===== config.mk =====
export PLATFORM = ihp-sg13g2
export DESIGN_NAME = cache_arbiter
export DESIGN_NICKNAME = d
export VERILOG_FILES = /design/src/rtl/cache_arbiter_pkg.sv /design/src/rtl/cache_arbiter_rr_pick.sv /design/src/rtl/cache_arbiter.sv
export SDC_FILE = /design/constraint.sdc
export NUM_CORES = 1
export LEC_CHECK = 0
export ABC_CLOCK_PERIOD_IN_PS = 5300
export BUFFER_PORTS_ARGS = -buffer_cell sg13g2_buf_4
export CAP_MARGIN = 20
export CORE_AREA = 20 20 449 452
export DETAILED_ROUTE_END_ITERATION = 6
export DIE_AREA = 0 0 469 472
export PLACE_DENSITY = 0.44
export SYNTH_ARGS = -nofsm -noshare
export SYNTH_HDL_FRONTEND = slang
export SYNTH_SLANG_ARGS = --single-unit

===== constraint.sdc =====
create_clock -name clk -period 5.3 [get_ports clk]
set_input_delay 0.53 -clock clk [delete_from_list [all_inputs] [get_ports clk]]
set_output_delay 0.53 -clock clk [all_outputs]
set_load 0.02 [all_outputs]

===== src/rtl/cache_arbiter_pkg.sv =====
// Shared types for the cacheline memory-port arbiter: FSM states and requester ids.
package arb_types;

  typedef enum logic [2:0] {
    IDLE    = 3'd0,
    I_RD    = 3'd1,
    D_RD    = 3'd2,
    D_WR    = 3'd3,
    RECOVER = 3'd4
  } arb_state_t;

  typedef enum logic {
    ICACHE = 1'b0,
    DCACHE = 1'b1
  } arb_src_t;

endpackage


===== src/rtl/cache_arbiter_rr_pick.sv =====
// Combinational winner select between icache and dcache line requests.
// grant_src encodes arb_src_t (0 = icache, 1 = dcache).
module arb_rr_pick
  import arb_types::*;
#(
  parameter bit RR_EN = 1'b1
) (
  input  logic i_req,
  input  logic d_req,
  input  logic last_grant,
  output logic grant_vld,
  output logic grant_src
);

  always_comb begin
    grant_vld = i_req | d_req;
    grant_src = DCACHE;
    if (i_req && !d_req)
      grant_src = ICACHE;
    // On a tie, round-robin hands the port to whoever did not have it last.
    else if (i_req && d_req && RR_EN && (last_grant == DCACHE))
      grant_src = ICACHE;
  end

endmodule


===== src/rtl/cache_arbiter.sv =====
// Serialises icache line reads and dcache reads/writebacks onto one cacheline
// adaptor port; one transaction at a time, with a one-cycle recover gap after each.
module cache_arbiter
  import arb_types::*;
#(
  parameter int LINE_W = 256,
  parameter int ADDR_W = 32,
  parameter bit RR_EN  = 1'b1
) (
  input  logic              clk,
  input  logic              reset,
  input  logic              i_mem_read,
  input  logic [ADDR_W-1:0] i_mem_address,
  output logic [LINE_W-1:0] i_mem_rdata,
  output logic              i_mem_resp,
  input  logic              d_mem_read,
  input  logic              d_mem_write,
  input  logic [ADDR_W-1:0] d_mem_address,
  input  logic [LINE_W-1:0] d_mem_wdata,
  output logic [LINE_W-1:0] d_mem_rdata,
  output logic              d_mem_resp,
  output logic              pmem_read,
  output logic              pmem_write,
  output logic [ADDR_W-1:0] pmem_address,
  output logic [LINE_W-1:0] pmem_wdata,
  input  logic [LINE_W-1:0] pmem_rdata,
  input  logic              pmem_resp
);

  arb_state_t        state_q, state_d;
  arb_src_t          last_grant_q;
  logic [ADDR_W-1:0] addr_q;
  logic [LINE_W-1:0] wdata_q;
  logic              grant_vld, grant_src, grant_take;

  arb_rr_pick #(.RR_EN(RR_EN)) u_pick (
    .i_req      (i_mem_read),
    .d_req      (d_mem_read | d_mem_write),
    .last_grant (last_grant_q),
    .grant_vld  (grant_vld),
    .grant_src  (grant_src)
  );

  assign grant_take = (state_q == IDLE) && grant_vld;

  always_ff @(posedge clk or posedge reset) begin
    if (reset) state_q <= IDLE;
    else       state_q <= state_d;
  end

  // Request copies are frozen at the grant edge so cache-side changes mid-burst are ignored.
  always_ff @(posedge clk or posedge reset) begin
    if (reset) begin
      last_grant_q <= ICACHE;
      addr_q       <= '0;
      wdata_q      <= '0;
    end else if (grant_take) begin
      last_grant_q <= arb_src_t'(grant_src);
      addr_q       <= (grant_src == DCACHE) ? d_mem_address : i_mem_address;
      if ((grant_src == DCACHE) && d_mem_write)
        wdata_q <= d_mem_wdata;
    end
  end

  always_comb begin
    state_d = state_q;
    unique case (state_q)
      IDLE:
        if (grant_vld) begin
          if (grant_src == ICACHE) state_d = I_RD;
          else if (d_mem_write)    state_d = D_WR;  // read+write together resolves to write
          else                     state_d = D_RD;
        end
      I_RD, D_RD, D_WR:
        if (pmem_resp) state_d = RECOVER;
      RECOVER: state_d = IDLE;
      default: state_d = IDLE;
    endcase
  end

  always_comb begin
    pmem_read  = 1'b0;
    pmem_write = 1'b0;
    i_mem_resp = 1'b0;
    d_mem_resp = 1'b0;
    case (state_q)
      I_RD: begin pmem_read  = 1'b1; i_mem_resp = pmem_resp; end
      D_RD: begin pmem_read  = 1'b1; d_mem_resp = pmem_resp; end
      D_WR: begin pmem_write = 1'b1; d_mem_resp = pmem_resp; end
      default: ;
    endcase
  end

  assign pmem_address = addr_q;
  assign pmem_wdata   = wdata_q;
  assign i_mem_rdata  = pmem_rdata;
  assign d_mem_rdata  = pmem_rdata;

`ifndef SYNTHESIS
  a_d_rw_excl: assert property (@(posedge clk) disable iff (reset) !(d_mem_read && d_mem_write))
    else $error("cache_arbiter: d_mem_read and d_mem_write high together");
`endif

endmodule

===== ihp-sg13g2_excerpts/config.mk =====
# Some lines of ihp-sg13g2/config.mk
# A value set with ?= is a default, which the design's own settings replace.
export DONT_USE_CELLS += \
sg13g2_lgcp_1 \
sg13g2_sighold \
sg13g2_slgcp_1 \
sg13g2_dfrbp_2
export CORE_MARGIN ?= 17.5
export PLACE_DENSITY ?= 0.65
export MIN_ROUTING_LAYER    ?= Metal2
export MAX_ROUTING_LAYER    ?= Metal5

===== ihp-sg13g2_excerpts/tech.lef =====
# Some lines of ihp-sg13g2/lef/sg13g2_tech.lef
LAYER Metal1
  TYPE ROUTING ;
  DIRECTION HORIZONTAL ;
  PITCH 0.42 ;
  WIDTH 0.16 ;
END Metal1
LAYER Metal2
  TYPE ROUTING ;
  DIRECTION VERTICAL ;
  PITCH 0.48 ;
  WIDTH 0.20 ;
END Metal2
LAYER Metal3
  TYPE ROUTING ;
  DIRECTION HORIZONTAL ;
  PITCH 0.42 ;
  WIDTH 0.20 ;
END Metal3
LAYER Metal4
  TYPE ROUTING ;
  DIRECTION VERTICAL ;
  PITCH 0.48 ;
  WIDTH 0.20 ;
END Metal4
LAYER Metal5
  TYPE ROUTING ;
  DIRECTION HORIZONTAL ;
  PITCH 0.42 ;
  WIDTH 0.20 ;
END Metal5
# Some lines of ihp-sg13g2/lef/sg13g2_stdcell.lef
SITE CoreSite
  CLASS CORE ;
  SIZE 0.48 BY 3.78 ;
END CoreSite

===== ihp-sg13g2_excerpts/setRC.tcl =====
# Some lines of ihp-sg13g2/setRC.tcl
# Resistance in kohm and capacitance in pF, per um of wire. Final timing uses extracted values instead.
set_layer_rc -layer Metal2 -resistance 2.53519E-03 -capacitance 1.69121E-04
set_layer_rc -layer Metal3 -resistance 1.54329E-03 -capacitance 1.82832E-04
set_layer_rc -layer Metal4 -resistance 6.31424E-04 -capacitance 1.66454E-04
set_layer_rc -layer Metal5 -resistance 6.84051E-04 -capacitance 8.57431E-05
set_wire_rc -signal -resistance 2.07259E-03 -capacitance 1.73072E-04
set_wire_rc -clock -resistance 2.48603E-03 -capacitance 1.44812E-04

===== ihp-sg13g2_excerpts/cells.lib =====
/* Parts of the Liberty data used for synthesis and timing (excerpt, values as in the source). It
   holds, for a selection of cell families, the type with the most total area after synthesis of run
   1. It also covers part of the worst setup path after layout of run 1. Delay tables are given for
   some arcs of that path. Further tables are examples, with their first few index points only.
   Other cells, attributes and tables are omitted. */
/* ihp-sg13g2/lib/sg13g2_stdcell_typ_1p20V_25C.lib */
library (sg13g2_stdcell_typ_1p20V_25C) {
  delay_model : table_lookup;
  capacitive_load_unit (1,pf);
  leakage_power_unit : "1pW";
  time_unit : "1ns";
  voltage_unit : "1V";
  nom_temperature : 25;
  nom_voltage : 1.2;
  operating_conditions (sg13g2_stdcell_typ_1p20V_25C) {
    process : 1;
    temperature : 25;
    voltage : 1.2;
  }
  power_lut_template (POWER_7x7ds1) {
    variable_1 : input_transition_time;
    variable_2 : total_output_net_capacitance;
  }
  lu_table_template (TIMING_DELAY_7x7ds1) {
    variable_1 : input_net_transition;
    variable_2 : total_output_net_capacitance;
  }
  power_lut_template (passive_POWER_7x1ds1) {
    variable_1 : input_transition_time;
  }
  cell (sg13g2_and3_1) {
    area : 12.7008;
    pin (X) {
      direction : "output";
      function : "(A*B*C)";
      timing () {
        related_pin : "B";
        timing_sense : positive_unate;
        timing_type : combinational;
        cell_rise (TIMING_DELAY_7x7ds1) {
          index_1 ("0.0186, 0.0966, 0.174, 0.3294, 0.6408, 1.263, 2.5074");
          index_2 ("0.001, 0.0234, 0.039, 0.0648, 0.108, 0.18, 0.3");
          values ( \
            "0.0991048, 0.174572, 0.218677, 0.290269, 0.409874, 0.608918, 0.940411", \
            "0.129781, 0.205969, 0.250111, 0.321909, 0.441341, 0.640349, 0.971786", \
            "0.152556, 0.230409, 0.27465, 0.346648, 0.466386, 0.665333, 0.997062", \
            "0.186527, 0.267492, 0.311633, 0.383739, 0.503387, 0.701837, 1.03332", \
            "0.234867, 0.322889, 0.367178, 0.438386, 0.558913, 0.758174, 1.09012", \
            "0.300565, 0.402416, 0.448567, 0.520572, 0.640538, 0.838875, 1.17102", \
            "0.391261, 0.51569, 0.567002, 0.641074, 0.761564, 0.960369, 1.2917" \
          );
        }
      }
    }
    pin (A) {
      direction : "input";
      capacitance : 0.00253572;
    }
    pin (B) {
      direction : "input";
      capacitance : 0.00251441;
    }
    pin (C) {
      direction : "input";
      capacitance : 0.00252248;
    }
  }
  cell (sg13g2_buf_1) {
    area : 7.2576;
    cell_leakage_power : 110.317;
    pin (X) {
      direction : "output";
      function : "A";
    }
    pin (A) {
      direction : "input";
      capacitance : 0.00226339;
    }
  }
  cell (sg13g2_buf_2) {
    area : 9.072;
    pin (X) {
      direction : "output";
      function : "A";
      timing () {
        related_pin : "A";
        timing_sense : positive_unate;
        timing_type : combinational;
        cell_rise (TIMING_DELAY_7x7ds1) {
          index_1 ("0.0186, 0.0966, 0.174, 0.3294, 0.6408, 1.263, 2.5074");
          index_2 ("0.001, 0.0468, 0.078, 0.1296, 0.216, 0.36, 0.6");
          values ( \
            "0.0560683, 0.126202, 0.169967, 0.241918, 0.362315, 0.562233, 0.895548", \
            "0.0935084, 0.164723, 0.20844, 0.280341, 0.400506, 0.601202, 0.934418", \
            "0.117733, 0.190429, 0.234213, 0.306203, 0.42641, 0.626761, 0.960431", \
            "0.152792, 0.229717, 0.272788, 0.344359, 0.46425, 0.664215, 0.997503", \
            "0.200937, 0.287749, 0.330368, 0.401223, 0.520785, 0.719891, 1.05289", \
            "0.26609, 0.368462, 0.411913, 0.48229, 0.601108, 0.800279, 1.13212", \
            "0.354724, 0.48041, 0.528316, 0.600564, 0.719995, 0.917843, 1.24889" \
          );
        }
      }
    }
    pin (A) {
      direction : "input";
      capacitance : 0.00261926;
    }
  }
  cell (sg13g2_dfrbpq_1) {
    area : 48.9888;
    cell_leakage_power : 510.516;
    pin (Q) {
      direction : "output";
      function : "IQ";
    }
    pin (CLK) {
      direction : "input";
      capacitance : 0.00276968;
      internal_power () {
        rise_power (passive_POWER_7x1ds1) {
          index_1 ("0.0186, 0.0966");
          values ( \
            "0.0110468, 0.0106605" \
          );
        }
      }
    }
    pin (D) {
      direction : "input";
      capacitance : 0.00141962;
    }
    pin (RESET_B) {
      direction : "input";
      capacitance : 0.00508666;
    }
    ff (IQ,IQN) {
      clear : "RESET_B'";
      clocked_on : "CLK";
      next_state : "D";
    }
  }
  cell (sg13g2_mux2_1) {
    area : 18.144;
    cell_leakage_power : 246.339;
    pin (X) {
      direction : "output";
      function : "(!S*A0)+(S*A1)";
      internal_power () {
        related_pin : "S";
        rise_power (POWER_7x7ds1) {
          index_1 ("0.0186, 0.0966");
          index_2 ("0.001, 0.0234");
          values ( \
            "0.00907677, 0.00945737", \
            "0.00898543, 0.00934673" \
          );
        }
      }
    }
    pin (A0) {
      direction : "input";
      capacitance : 0.00278055;
    }
    pin (A1) {
      direction : "input";
      capacitance : 0.00288461;
    }
    pin (S) {
      direction : "input";
      capacitance : 0.00505031;
    }
  }
}

# Use of the excerpt's cells after synthesis of run 1
[synth_cell_usage] cell="dfrbpq_1" n=292 total_area_um2=14304.7
[synth_cell_usage] cell="mux2_1" n=321 total_area_um2=5824.2
[synth_cell_usage] cell="buf_1" n=512 total_area_um2=3715.9
[synth_cell_usage] cell="buf_2" n=7 total_area_um2=63.5
[synth_cell_usage] cell="and3_1" n=1 total_area_um2=12.7
[synth_cell_usage] cell="other types (14)" n=52 total_area_um2=1469.6
[synth_cell_usage] cell="total" n=1185 total_area_um2=25390.7

# Cell delays on the worst setup path of the routed design of run 1
# Extracted parasitics: loads include the wires, and delays are computed at the effective capacitance, not at the whole load.
[layout_launch] path_kind="input -> register" input_arrival_ns=0.5300
[layout_path_arcs] cell="buf_4" pins="A to X" edge_in_out="rise to rise" wire_delay_in_ns=0.0008 input_slew_ns=0.0015 fanout=4 load_cap_pF=0.0413 cell_delay_ns=0.0935 t_out_ns=0.6243
[layout_path_arcs] cell="nor2_2" pins="A to Y" edge_in_out="rise to fall" wire_delay_in_ns=0.0022 input_slew_ns=0.0557 fanout=1 load_cap_pF=0.0041 cell_delay_ns=0.0405 t_out_ns=0.6670
[layout_path_arcs] cell="o21ai_1" pins="A2 to Y" edge_in_out="fall to rise" wire_delay_in_ns=0.0000 input_slew_ns=0.0246 fanout=6 load_cap_pF=0.0334 cell_delay_ns=0.2876 t_out_ns=0.9546
[layout_path_arcs] cell="and3_1" pins="B to X" edge_in_out="rise to rise" wire_delay_in_ns=0.0002 input_slew_ns=0.3506 fanout=8 load_cap_pF=0.0479 cell_delay_ns=0.3392 t_out_ns=1.2940
[layout_path_arcs] cell="buf_2" pins="A to X" edge_in_out="rise to rise" wire_delay_in_ns=0.0019 input_slew_ns=0.2043 fanout=8 load_cap_pF=0.0593 cell_delay_ns=0.2142 t_out_ns=1.5100
[layout_path_arcs] cell="buf_1" pins="A to X" edge_in_out="rise to rise" wire_delay_in_ns=0.0027 input_slew_ns=0.1280 fanout=7 load_cap_pF=0.0417 cell_delay_ns=0.2082 t_out_ns=1.7209
[layout_path_arcs] cell="buf_1" pins="A to X" edge_in_out="rise to rise" wire_delay_in_ns=0.0016 input_slew_ns=0.1750 fanout=8 load_cap_pF=0.0491 cell_delay_ns=0.2418 t_out_ns=1.9643
[layout_path_arcs] cell="buf_1" pins="A to X" edge_in_out="rise to rise" wire_delay_in_ns=0.0015 input_slew_ns=0.2050 fanout=8 load_cap_pF=0.0528 cell_delay_ns=0.2585 t_out_ns=2.2244
[layout_path_arcs] cell="buf_1" pins="A to X" edge_in_out="rise to rise" wire_delay_in_ns=0.0006 input_slew_ns=0.2198 fanout=8 load_cap_pF=0.0502 cell_delay_ns=0.2546 t_out_ns=2.4796
[layout_path_arcs] cell="mux2_1" pins="S to X" edge_in_out="rise to fall" wire_delay_in_ns=0.0008 input_slew_ns=0.2097 fanout=1 load_cap_pF=0.0049 cell_delay_ns=0.2118 t_out_ns=2.6922
[layout_path_end] t_arrival_ns=2.6923 required_time_ns=5.4792 path_slack_ns=2.7870

==> results by group, run 1 <==
Status
  – Status: completed

GRT
  – GRT overflow: 0
  – Number of global-route vias before repair: 10900
  – Largest net degree at the start of global routing: 9
  – Tot GR Track Use: 0.0738
  – Initial antenna violation count: 0
  – First-pass GRT wire length: 159000 um

Worst setup path
  – Worst Path Max Fanout: 8
  – Worst Path Required: 5.48 ns
  – WS Path Type: in -> reg
  – Startpoint types: primary input
  – Critical Path Sink Type: flop
  – CP Data Arrival Time: 2.69 ns

Route
  – Wire length on Metal3: 62400 um
  – TritonRoute pass-1 iters: 4
  – DRT antenna net count: 0
  – Via-per-instance ratio: 6.58
  – Avg WL per Cell: 92.9 um
  – 1st-iter DRT viols: 343
  – DRT Metal2 WL: 49500 um
  – DR WL Metal4: 12300 um
  – Routed vias: 9200
  – # DRC: 0
  – Routed wire length: 130000 um

STA
  – Slew @ Worst Pin: 0.364 ns
  – Fmax: 398 MHz
  – Final slew viol count: 0
  – Unrepaired setup endpoints after global routing: false
  – Slew margin rel.: 0.855
  – Sum Neg Setup Slack: 0 ns
  – Setup Skew: 0.0223 ns
  – Max-fanout violation count: 0
  – Crit path time final: 2.51 ns
  – Final setup fails: 0
  – Final Hold Fails: 0
  – Worst hold slack: 0.317 ns
  – Final worst-path setup slack: 2.79 ns
  – Final critical-path share of the clock period: 0.474

Yosys
  – Post-synthesis cell area: 25400 sq um
  – Largest area contributor in the netlist: dfrbpq_1
  – Top-count cell post-synth: buf_1
  – Mapped Cells: 1185
  – YS warnings: 1
  – Leading cell types by count after synthesis: 512 x buf_1, 321 x mux2_1, 292 x dfrbpq_1
  – #FFs+latches synth: 292
  – Unique masters post-synth: 19
  – Post-synthesis sequential area ratio: 0.563
  – Post-synth top flop: dfrbpq_1
  – Yosys top cell area share: 0.563
  – Largest cells by area after synthesis: dfrbpq_1 56%, mux2_1 23%, buf_1 15%
  – Net Count, Synth: 1767
  – Synthesized area per cell: 21.4 sq um

Final layout
  – Design Area, Final: 32200 sq um
  – Area grow syn2layout: 26.9%
  – # diodes: 0
  – Nets: 1978
  – Ratio of cells with drive above 1 in the final layout: 0.479

Min path
  – Worst hold-check path type: reg -> reg

Place
  – RePlAce Congestion: 0.637
  – Post-DP Area: 30000 sq um
  – Pre-CTS setup slack: 2.40 ns
  – PortBufs: 617
  – Hpwl dp: 114000 um

Power and ir drop
  – Pwr dens: 332 nW/um^2
  – Maximum VDD drop: 7.32 mV
  – Leak pwr: 9.72 uW
  – Total chip power: 10700 uW

Clocking
  – H-Tree Level Count: 3
  – Worst-case clock buffer depth: 3
  – Root Driver: buf_16
  – CTS buffer count: 46
  – Skew-Pair Late Insertion Delay: 0.30 ns
  – CTS Sinks: 292
  – Clk slew on worst S/H paths: 0.03 ns
  – Post-CTS Resized: 0
  – CTS tree: built
  – Post-CTS Setup Bufs: 0
  – Hold_buf cts: 0

Floorplanning
  – Die X: 469 um
  – Initial Util: 0.139
  – Tap Count: 0
  – DIE AREA: 221000 sq um
  – Chip Height: 472 um
  – Site Rows: 113
  – Top Ports: 1386
  – Core area: 183000 sq um

Run
  – Max Cap Viol: 0
==> kinds of logic (layout without fill, tap and decap cells) <==
| family | count (synthesis) | after routing | share of synthesized area |
|---|---|---|---|
| buf+inv | 554 | 768 | 0.201 |
| xor+xnor | 1 | 1 | 0.000572 |
| flops | 292 | 292 | 0.563 |
| mux | 321 | 321 | 0.229 |
| compound gates | 4 | 4 | 0.00150 |
| simple gates | 13 | 13 | 0.00457 |
==> cell type report <==
type | count | area (sq um)
repair buffers | 712 | 9650
flip-flops and latches | 292 | 14300
clock buffers | 50 | 2250
clock inverters | 1 | 5.44
inverters | 5 | 29.0
multi-input cells | 339 | 5990
fillers | 12900 | 151000
==> state kept, by name (all words and copies together), names as in the netlist <==
name / cells
last_grant_q: 1
state_q: 3
pmem_address: 32
pmem_wdata: 256
==> routing by layer <==
metal,up-vias,share of wire,track usage
Metal1,4088,-,-
Metal2,4549,0.38,0.126
Metal5,-,0.045,0.0121
Metal4,91,0.094,0.0302
Metal3,472,0.48,0.128
==> cell usage in the layout, fill, tap and decap left out <==
master	netlist	final
xnor2_1	1	1
nor3_1	4	4
nand2b_1	1	1
inv_2	0	1
inv_1	5	5
nor2b_1	2	2
buf_1	512	94
nor2_1	3	3
nand2_1	1	1
o21ai_1	2	2
nor2_2	1	1
and3_1	1	1
buf_2	7	1
buf_8	2	1
a22oi_1	1	1
mux2_1	321	321
dfrbpq_1	292	292
buf_4	1	617
buf_16	27	49
a21oi_1	1	1
==> through the flow <==
| stage | utilization | instances |
|---|---|---|
| after floorplan | - | 1185 |
| after global routing | 0.176 | 1399 |
| after global placement | 0.164 | 1348 |
| final | 0.176 | 1399 |
| after detailed placement | 0.164 | 1348 |
| after CTS | 0.176 | 1399 |
==> final timing paths <==
kind | from | end | slack, ns | depth (start not counted)
max | d_mem_write | pmem_wdata[233]$_DFFE_PP0P_ | 2.79 | 10
min | pmem_wdata[194]$_DFFE_PP0P_ | pmem_wdata[194]$_DFFE_PP0P_ | 0.32 | 1
max reg2reg | last_grant_q$_DFFE_PP0P_ | pmem_wdata[233]$_DFFE_PP0P_ | 2.98 | 8
min reg2reg | pmem_wdata[194]$_DFFE_PP0P_ | pmem_wdata[194]$_DFFE_PP0P_ | 0.32 | 1
max in group asynchronous | reset | pmem_address[21]$_DFFE_PP0P_ | 3.44 | 7
min in group asynchronous | reset | pmem_wdata[105]$_DFFE_PP0P_ | 0.65 | 3
==> where the power goes <==
part,switching [uW],internal (uW),total (uW)
combinational,1690,1950,3640
clock,714,1360,2080
sequential,467,4520,4980
==> critical path, cell delays in order <==
cell and delay, ns:
buf_4 0.09, nor2_2 0.04, o21ai_1 0.29, and3_1 0.34, buf_2 0.21, buf_1 0.21
buf_1 0.24, buf_1 0.26, buf_1 0.25, mux2_1 0.21
Note: power is estimated with default switching activity, not from simulation.
==> run 2: changes to the inputs <==
--- a/config.mk
+++ b/config.mk
@@ -5,13 +5,14 @@
 export SDC_FILE = /design/constraint.sdc
 export NUM_CORES = 1
 export LEC_CHECK = 0
-export ABC_CLOCK_PERIOD_IN_PS = 5300
+export ABC_AREA = 1
+export ABC_CLOCK_PERIOD_IN_PS = 2400
 export BUFFER_PORTS_ARGS = -buffer_cell sg13g2_buf_4
 export CAP_MARGIN = 20
-export CORE_AREA = 20 20 449 452
+export CORE_AREA = 20 20 450 453
 export DETAILED_ROUTE_END_ITERATION = 6
-export DIE_AREA = 0 0 469 472
-export PLACE_DENSITY = 0.44
+export DIE_AREA = 0 0 470 473
+export PLACE_DENSITY = 0.45
 export SYNTH_ARGS = -nofsm -noshare
 export SYNTH_HDL_FRONTEND = slang
 export SYNTH_SLANG_ARGS = --single-unit
==> constraint.sdc (replaced) <==
create_clock -name clk -period 2.4 [get_ports clk]
set_input_delay 0.24 -clock clk [delete_from_list [all_inputs] [get_ports clk]]
set_output_delay 0.24 -clock clk [all_outputs]
set_load 0.02 [all_outputs]
==> results by group, run 2 <==
Status
  – Status: completed

Final layout
  – Most frequent cells in the layout: 619 x buf_4, 547 x nand2_1, 292 x dfrbpq_1
  – Commonest non-fill, non-tap cell in the layout: buf_4
  – Nets: 2790
  – Filler instances: 13100
  – # diodes: 0
  – Multi-input logic area: 8530 sq um
  – Design Area, Final: 36000 sq um
  – Area grow syn2layout: 25.5%
  – Max FFs per register: 256
  – Seq. cell area: 14300 sq um
  – Ratio of cells with drive above 1 in the final layout: 0.351

Route
  – DRT antenna net count: 0
  – DR WL Metal4: 19100 um
  – Wire length on Metal3: 66000 um
  – Avg WL per Cell: 72.0 um
  – Via-per-instance ratio: 6.38
  – # DRC: 0
  – TritonRoute pass-1 iters: 4
  – Max Used Layer: Metal5
  – DRT Metal2 WL: 68700 um
  – 1st-iter DRT viols: 814
  – Routed vias: 14100
  – Routed wire length: 159000 um

Worst setup path
  – CP cell instances: nor3_2 -> buf_1 -> nand3_1 -> buf_8 -> buf_1 -> buf_1 -> buf_1 -> nand2_1 -> nand2_1
  – Worst Reg-to-Reg Cells: 9
  – Largest stage delay, worst path: 0.22 ns
  – Worst Path Buf+Inv: 5
  – Startpoint types: flop
  – WS Path Type: reg -> reg
  – FF-to-FF setup slack: 0.71 ns
  – FF-to-FF End: pmem_wdata[239]$_DFFE_PP0P_
  – Most frequent CP cell: buf_1
  – CP max stage cell: dfrbpq_1
  – Worst Path Max Fanout: 8
  – Critical Path Sink Type: flop
  – Reg2Reg Launch Point: state_q[1]$_DFFE_PP0P_
  – Cell family with most CP delay: buffers and inverters
  – Worst Path Required: 2.56 ns
  – CP Data Arrival Time: 1.85 ns

Power and ir drop
  – Combinational share of power: 0.357
  – Maximum VDD drop: 24.4 mV
  – Sw Pwr: 7500 uW
  – Pwr dens: 660 nW/um^2
  – Internal: 16200 uW
  – Sequential Power Share: 0.448
  – Leak pwr: 9.45 uW
  – Switching share of power: 0.316
  – Power share of the clock group: 0.195

Run
  – Max Cap Viol: 0

STA
  – Final critical-path share of the clock period: 0.705
  – Fmax: 591 MHz
  – Final setup fails: 0
  – Crit path time final: 1.69 ns
  – Setup Skew: 0.00807 ns
  – Unrepaired setup endpoints after global routing: false
  – Slew margin rel.: 0.752
  – Slew @ Worst Pin: 0.622 ns
  – Final Hold Fails: 0
  – Final slew viol count: 0
  – Max-fanout violation count: 0
  – Sum Neg Setup Slack: 0 ns

Clocking
  – Clk slew on worst S/H paths: 0.03 ns
  – Worst-case clock buffer depth: 3
  – CTS tree: built
  – Root Driver: buf_16
  – Skew-Pair Late Insertion Delay: 0.28 ns
  – Post-CTS Setup Bufs: 0
  – CTS buffer count: 46
  – CTS Sinks: 292
  – H-Tree Level Count: 3
  – Post-CTS Resized: 0
  – Hold_buf cts: 0

Yosys
  – Top-count cell post-synth: buf_1
  – Post-synth top flop: dfrbpq_1
  – Largest area contributor in the netlist: dfrbpq_1
  – Mapped Cells: 1933
  – Leading cell types by count after synthesis: 552 x buf_1, 547 x nand2_1, 292 x dfrbpq_1
  – Largest cells by area after synthesis: dfrbpq_1 50%, buf_1 14%, nand2_1 14%
  – Synthesized area per cell: 14.8 sq um
  – Post-synthesis cell area: 28700 sq um
  – YS warnings: 1
  – Net Count, Synth: 2515
  – Yosys top cell area share: 0.499
  – Post-synthesis sequential area ratio: 0.499
  – #FFs+latches synth: 292
  – Unique masters post-synth: 19

GRT
  – Initial antenna violation count: 1
  – Largest net degree at the start of global routing: 9
  – Number of global-route vias before repair: 15100
  – Tot GR Track Use: 0.0905
  – First-pass GRT wire length: 199000 um
  – GRT overflow: 0

Floorplanning
  – Tap Count: 0
  – Chip Height: 473 um
  – Site Rows: 113
  – DIE AREA: 222000 sq um
  – Top Ports: 1386
  – Die X: 470 um
  – Initial Util: 0.156
  – Core area: 183000 sq um

Min path
  – WHS Endpoint: pmem_wdata[14]$_DFFE_PP0P_
  – Min-delay src: d_mem_wdata[14]
  – WHS Path Cells: 3
  – Worst hold-check path type: in -> reg

Place
  – Post-DP Area: 33800 sq um
  – PortBufs: 617
  – Hpwl dp: 135000 um
  – RePlAce Congestion: 0.601
==> run 2: cell types whose count changed after synthesis, sizes merged, moves of 2 or more <==
cell    delta
nor3      +31
inv        +4
nor2b      -2
nand2    +619
nand4    +256
o21ai      +2
buf       +97
nor2      +33
nand2b    +31
mux2     -321
==> run 2: final cells by class <==
type / count / share of cell area
clock buffer: 49 / 0.0617
inverter: 9 / 0.00156
sequential: 292 / 0.397
timing repair buffer: 873 / 0.302
clock inverter: 1 / 0.000302
multi-input combinational: 986 / 0.237
==> run 2: kinds of logic after synthesis <==
group                  Yosys count  share of synthesized area
AND/OR/NAND/NOR                981                      0.296
buffers and inverters          655                      0.204
flip-flops                     292                      0.499
AO/OA/AOI/OAI                    5                    0.00158
==> run 2: metal layers <==
metal / up-vias / GRT usage
Metal1: 6603 / -
Metal2: 6766 / 0.175
Metal3: 634 / 0.135
Metal4: 91 / 0.0483
Metal5: - / 0.0111
==> run 2: worst max path at each step <==
stage | startpoint | slack [ns] | endpoint | cells after the start
5_1_grt | state_q[0]$_DFFE_PP0P_ | 0.50 | pmem_wdata[239]$_DFFE_PP0P_ | 9
6_report | state_q[1]$_DFFE_PP0P_ | 0.71 | pmem_wdata[239]$_DFFE_PP0P_ | 9
3_3_place_gp | d_mem_write | 0.53 | pmem_wdata[75]$_DFFE_PP0P_ | 12
3_5_place_dp | d_mem_write | 0.54 | pmem_wdata[75]$_DFFE_PP0P_ | 12
4_1_cts | state_q[1]$_DFFE_PP0P_ | 0.62 | pmem_wdata[50]$_DFFE_PP0P_ | 9
2_1_floorplan | reset | 0.68 | last_grant_q$_DFFE_PP0P_ | 1
==> run 2: stage by stage <==
stage	instances	total power [uW]	worst slack, ns	utilization	hold slack [ns]
after floorplan	1933	15300	0.677	-	0.308
after global placement	2160	19400	0.534	0.184	0.278
after detailed placement	2160	19300	0.541	0.184	0.281
after CTS	2210	24100	0.625	0.196	0.0537
after global routing	2210	25000	0.496	0.196	0.0118
final	2210	23800	0.707	0.196	0.126
==> run 2: power groups by stage <==
stage               Clock, uW  Sequential (uW)  Combinational (uW)
floorplan                   0            11600                3620
global route             4910            10800                9260
CTS                      4720            10700                8660
finish                   4640            10600                8480
global placement            0            10700                8680
detailed placement          0            10700                8640
==> run 2: worst register-to-register path: stages (launching register included) <==
cell	delay, ns
dfrbpq_1	0.22
nor3_2	0.12
buf_1	0.20
nand3_1	0.22
buf_8	0.15
buf_1	0.16
buf_1	0.19
buf_1	0.19
nand2_1	0.07
nand2_1	0.05
==> run 3: changes to the inputs <==
--- a/config.mk
+++ b/config.mk
@@ -5,14 +5,14 @@
 export SDC_FILE = /design/constraint.sdc
 export NUM_CORES = 1
 export LEC_CHECK = 0
-export ABC_AREA = 1
-export ABC_CLOCK_PERIOD_IN_PS = 2400
+export ABC_AREA = 0
+export ABC_CLOCK_PERIOD_IN_PS = 1600
 export BUFFER_PORTS_ARGS = -buffer_cell sg13g2_buf_4
 export CAP_MARGIN = 20
-export CORE_AREA = 20 20 450 453
+export CORE_AREA = 20 20 449 452
 export DETAILED_ROUTE_END_ITERATION = 6
-export DIE_AREA = 0 0 470 473
-export PLACE_DENSITY = 0.45
+export DIE_AREA = 0 0 469 472
+export PLACE_DENSITY = 0.43
 export SYNTH_ARGS = -nofsm -noshare
 export SYNTH_HDL_FRONTEND = slang
 export SYNTH_SLANG_ARGS = --single-unit
==> constraint.sdc (replaced) <==
create_clock -name clk -period 1.6 [get_ports clk]
set_input_delay 0.16 -clock clk [delete_from_list [all_inputs] [get_ports clk]]
set_output_delay 0.16 -clock clk [all_outputs]
set_load 0.02 [all_outputs]
==> results by group, run 3 (synthesized netlist as in run 1, its figures left out) <==
Final layout
  – # diodes: 0
  – Max FFs per register: 256
  – Commonest non-fill, non-tap cell in the layout: buf_4
  – Ratio of cells with drive above 1 in the final layout: 0.424
  – Filler instances: 12600
  – Nets: 2256
  – Most frequent cells in the layout: 622 x buf_4, 321 x mux2_1, 292 x dfrbpq_1
  – Post-Layout Cell Count: 1676
  – Area grow syn2layout: 44.9%
  – Design Area, Final: 36800 sq um

Worst setup path
  – Worst Path Required: 1.76 ns
  – CP max stage cell: dfrbpq_1
  – Largest stage delay, worst path: 0.22 ns
  – CP cell instances: nor3_2 -> and3_1 -> buf_8 -> buf_8 -> buf_1 -> buf_2 -> mux2_1
  – Worst Reg-to-Reg Cells: 7
  – Startpoint types: flop
  – Cell family with most CP delay: buffers and inverters
  – Reg2Reg Launch Point: state_q[0]$_DFFE_PP0P_
  – CP Data Arrival Time: 1.53 ns
  – WS Path Type: reg -> reg
  – FF-to-FF setup slack: 0.23 ns
  – Most frequent CP cell: buf_8
  – Worst Path Buf+Inv: 4
  – FF-to-FF End: pmem_wdata[15]$_DFFE_PP0P_
  – Worst Path Max Fanout: 8
  – Critical Path Sink Type: flop

Power and ir drop
  – Leak pwr: 9.53 uW
  – Maximum VDD drop: 23.1 mV
  – Pwr dens: 984 nW/um^2

Clocking
  – Post-CTS Setup Bufs: 0
  – Skew-Pair Late Insertion Delay: 0.29 ns
  – Root Driver: buf_16
  – Worst-case clock buffer depth: 3
  – CTS tree: built
  – CTS buffer count: 46
  – Clk slew on worst S/H paths: 0.03 ns
  – H-Tree Level Count: 3
  – CTS Sinks: 292

Route
  – Via-per-instance ratio: 6.16
  – TritonRoute pass-1 iters: 4
  – Avg WL per Cell: 82.8 um
  – # DRC: 0
  – Routed wire length: 139000 um
  – 1st-iter DRT viols: 398
  – DRT antenna net count: 0
  – Routed vias: 10300

STA
  – Sum Neg Setup Slack: 0 ns
  – Max-fanout violation count: 0
  – Final setup fails: 0
  – Fmax: 729 MHz
  – Final critical-path share of the clock period: 0.857
  – Crit path time final: 1.37 ns
  – Final Hold Fails: 0
  – Setup Skew: 0.00773 ns
  – Final slew viol count: 0
  – Unrepaired setup endpoints after global routing: false
  – Slew @ Worst Pin: 0.275 ns
  – Slew margin rel.: 0.890

Floorplanning
  – Tap Count: 0
  – Die X: 469 um
  – Top Ports: 1386
  – DIE AREA: 221000 sq um
  – Site Rows: 113
  – Initial Util: 0.139
  – Core area: 183000 sq um
  – Chip Height: 472 um

GRT
  – Initial antenna violation count: 2
  – Number of global-route vias before repair: 11500
  – Tot GR Track Use: 0.0781
  – First-pass GRT wire length: 168000 um
  – Largest net degree at the start of global routing: 9
  – GRT overflow: 0

Min path
  – Min-delay src: d_mem_wdata[2]
  – WHS Endpoint: pmem_wdata[2]$_DFFE_PP0P_
  – Worst hold-check path type: in -> reg
  – WHS Path Cells: 2

Place
  – Post-DP Area: 30400 sq um
  – RePlAce Congestion: 0.642
  – PortBufs: 617
  – Hpwl dp: 120000 um
  – Cells after DPL: 1371

Run
  – Max Cap Viol: 0

Status
  – Status: completed
## run 3: worst max-delay path by stage
stage	to	start	slack, ns	depth (start not counted)
floorplan	pmem_wdata[0]$_DFFE_PP0P_	d_mem_write	0.52	8
global placement	pmem_wdata[14]$_DFFE_PP0P_	state_q[0]$_DFFE_PP0P_	0.04	7
detailed placement	pmem_wdata[16]$_DFFE_PP0P_	state_q[0]$_DFFE_PP0P_	0.06	7
CTS	pmem_wdata[16]$_DFFE_PP0P_	state_q[0]$_DFFE_PP0P_	0.09	7
global route	pmem_wdata[68]$_DFFE_PP0P_	state_q[0]$_DFFE_PP0P_	0.07	7
finish	pmem_wdata[15]$_DFFE_PP0P_	state_q[0]$_DFFE_PP0P_	0.23	7
## run 3: what timing repair did
action | 4_1_cts | 5_1_grt
setup endpoints to repair | 0 | 51
gates resized for setup | 0 | 1
hold endpoints to repair | 112 | 143
hold buffers | 112 | 143
## run 3: layer usage
metal	global-route usage	wire [um]	up-vias
Metal1	-	-	4637
Metal4	0.0196	7800	140
Metal5	0.0237	11300	-
Metal3	0.132	64400	461
Metal2	0.136	55300	5087
## run 3: worst register-to-register path, delay by kind of cell (launching register included)
| family | cells | stage delay (ns) |
|---|---|---|
| buffers and inverters | 4 | 0.50 |
| DFF | 1 | 0.22 |
| muxes | 1 | 0.20 |
| and+or+nand+nor | 2 | 0.34 |
## run 3: power breakdown
part / internal [uW] / switching, uW
registers: 15000 / 1550
logic: 6970 / 5890
clock network: 4460 / 2380
total: 26400 / 9820
## run 3: final cells by class
class | count | area (sq um) | area share
Clock inverter | 1 | 10.9 | 0.000296
Timing Repair Buffer | 990 | 14200 | 0.386
Inverter | 5 | 39.9 | 0.00109
Clock buffer | 49 | 2220 | 0.0604
Sequential cell | 292 | 14300 | 0.389
Multi-Input combinational cell | 339 | 6000 | 0.163
## run 3: per-stage QoR
step           hold slack [ns]  power, uW   util  worst slack (ns)
3_5_place_dp             0.312      29400  0.166            0.0577
2_1_floorplan            0.270      22900      -             0.524
5_1_grt               0.000364      37900  0.201            0.0708
4_1_cts               0.000283      36600  0.188            0.0861
6_report                0.0774      36200  0.201             0.229
3_3_place_gp             0.311      29400  0.166            0.0359
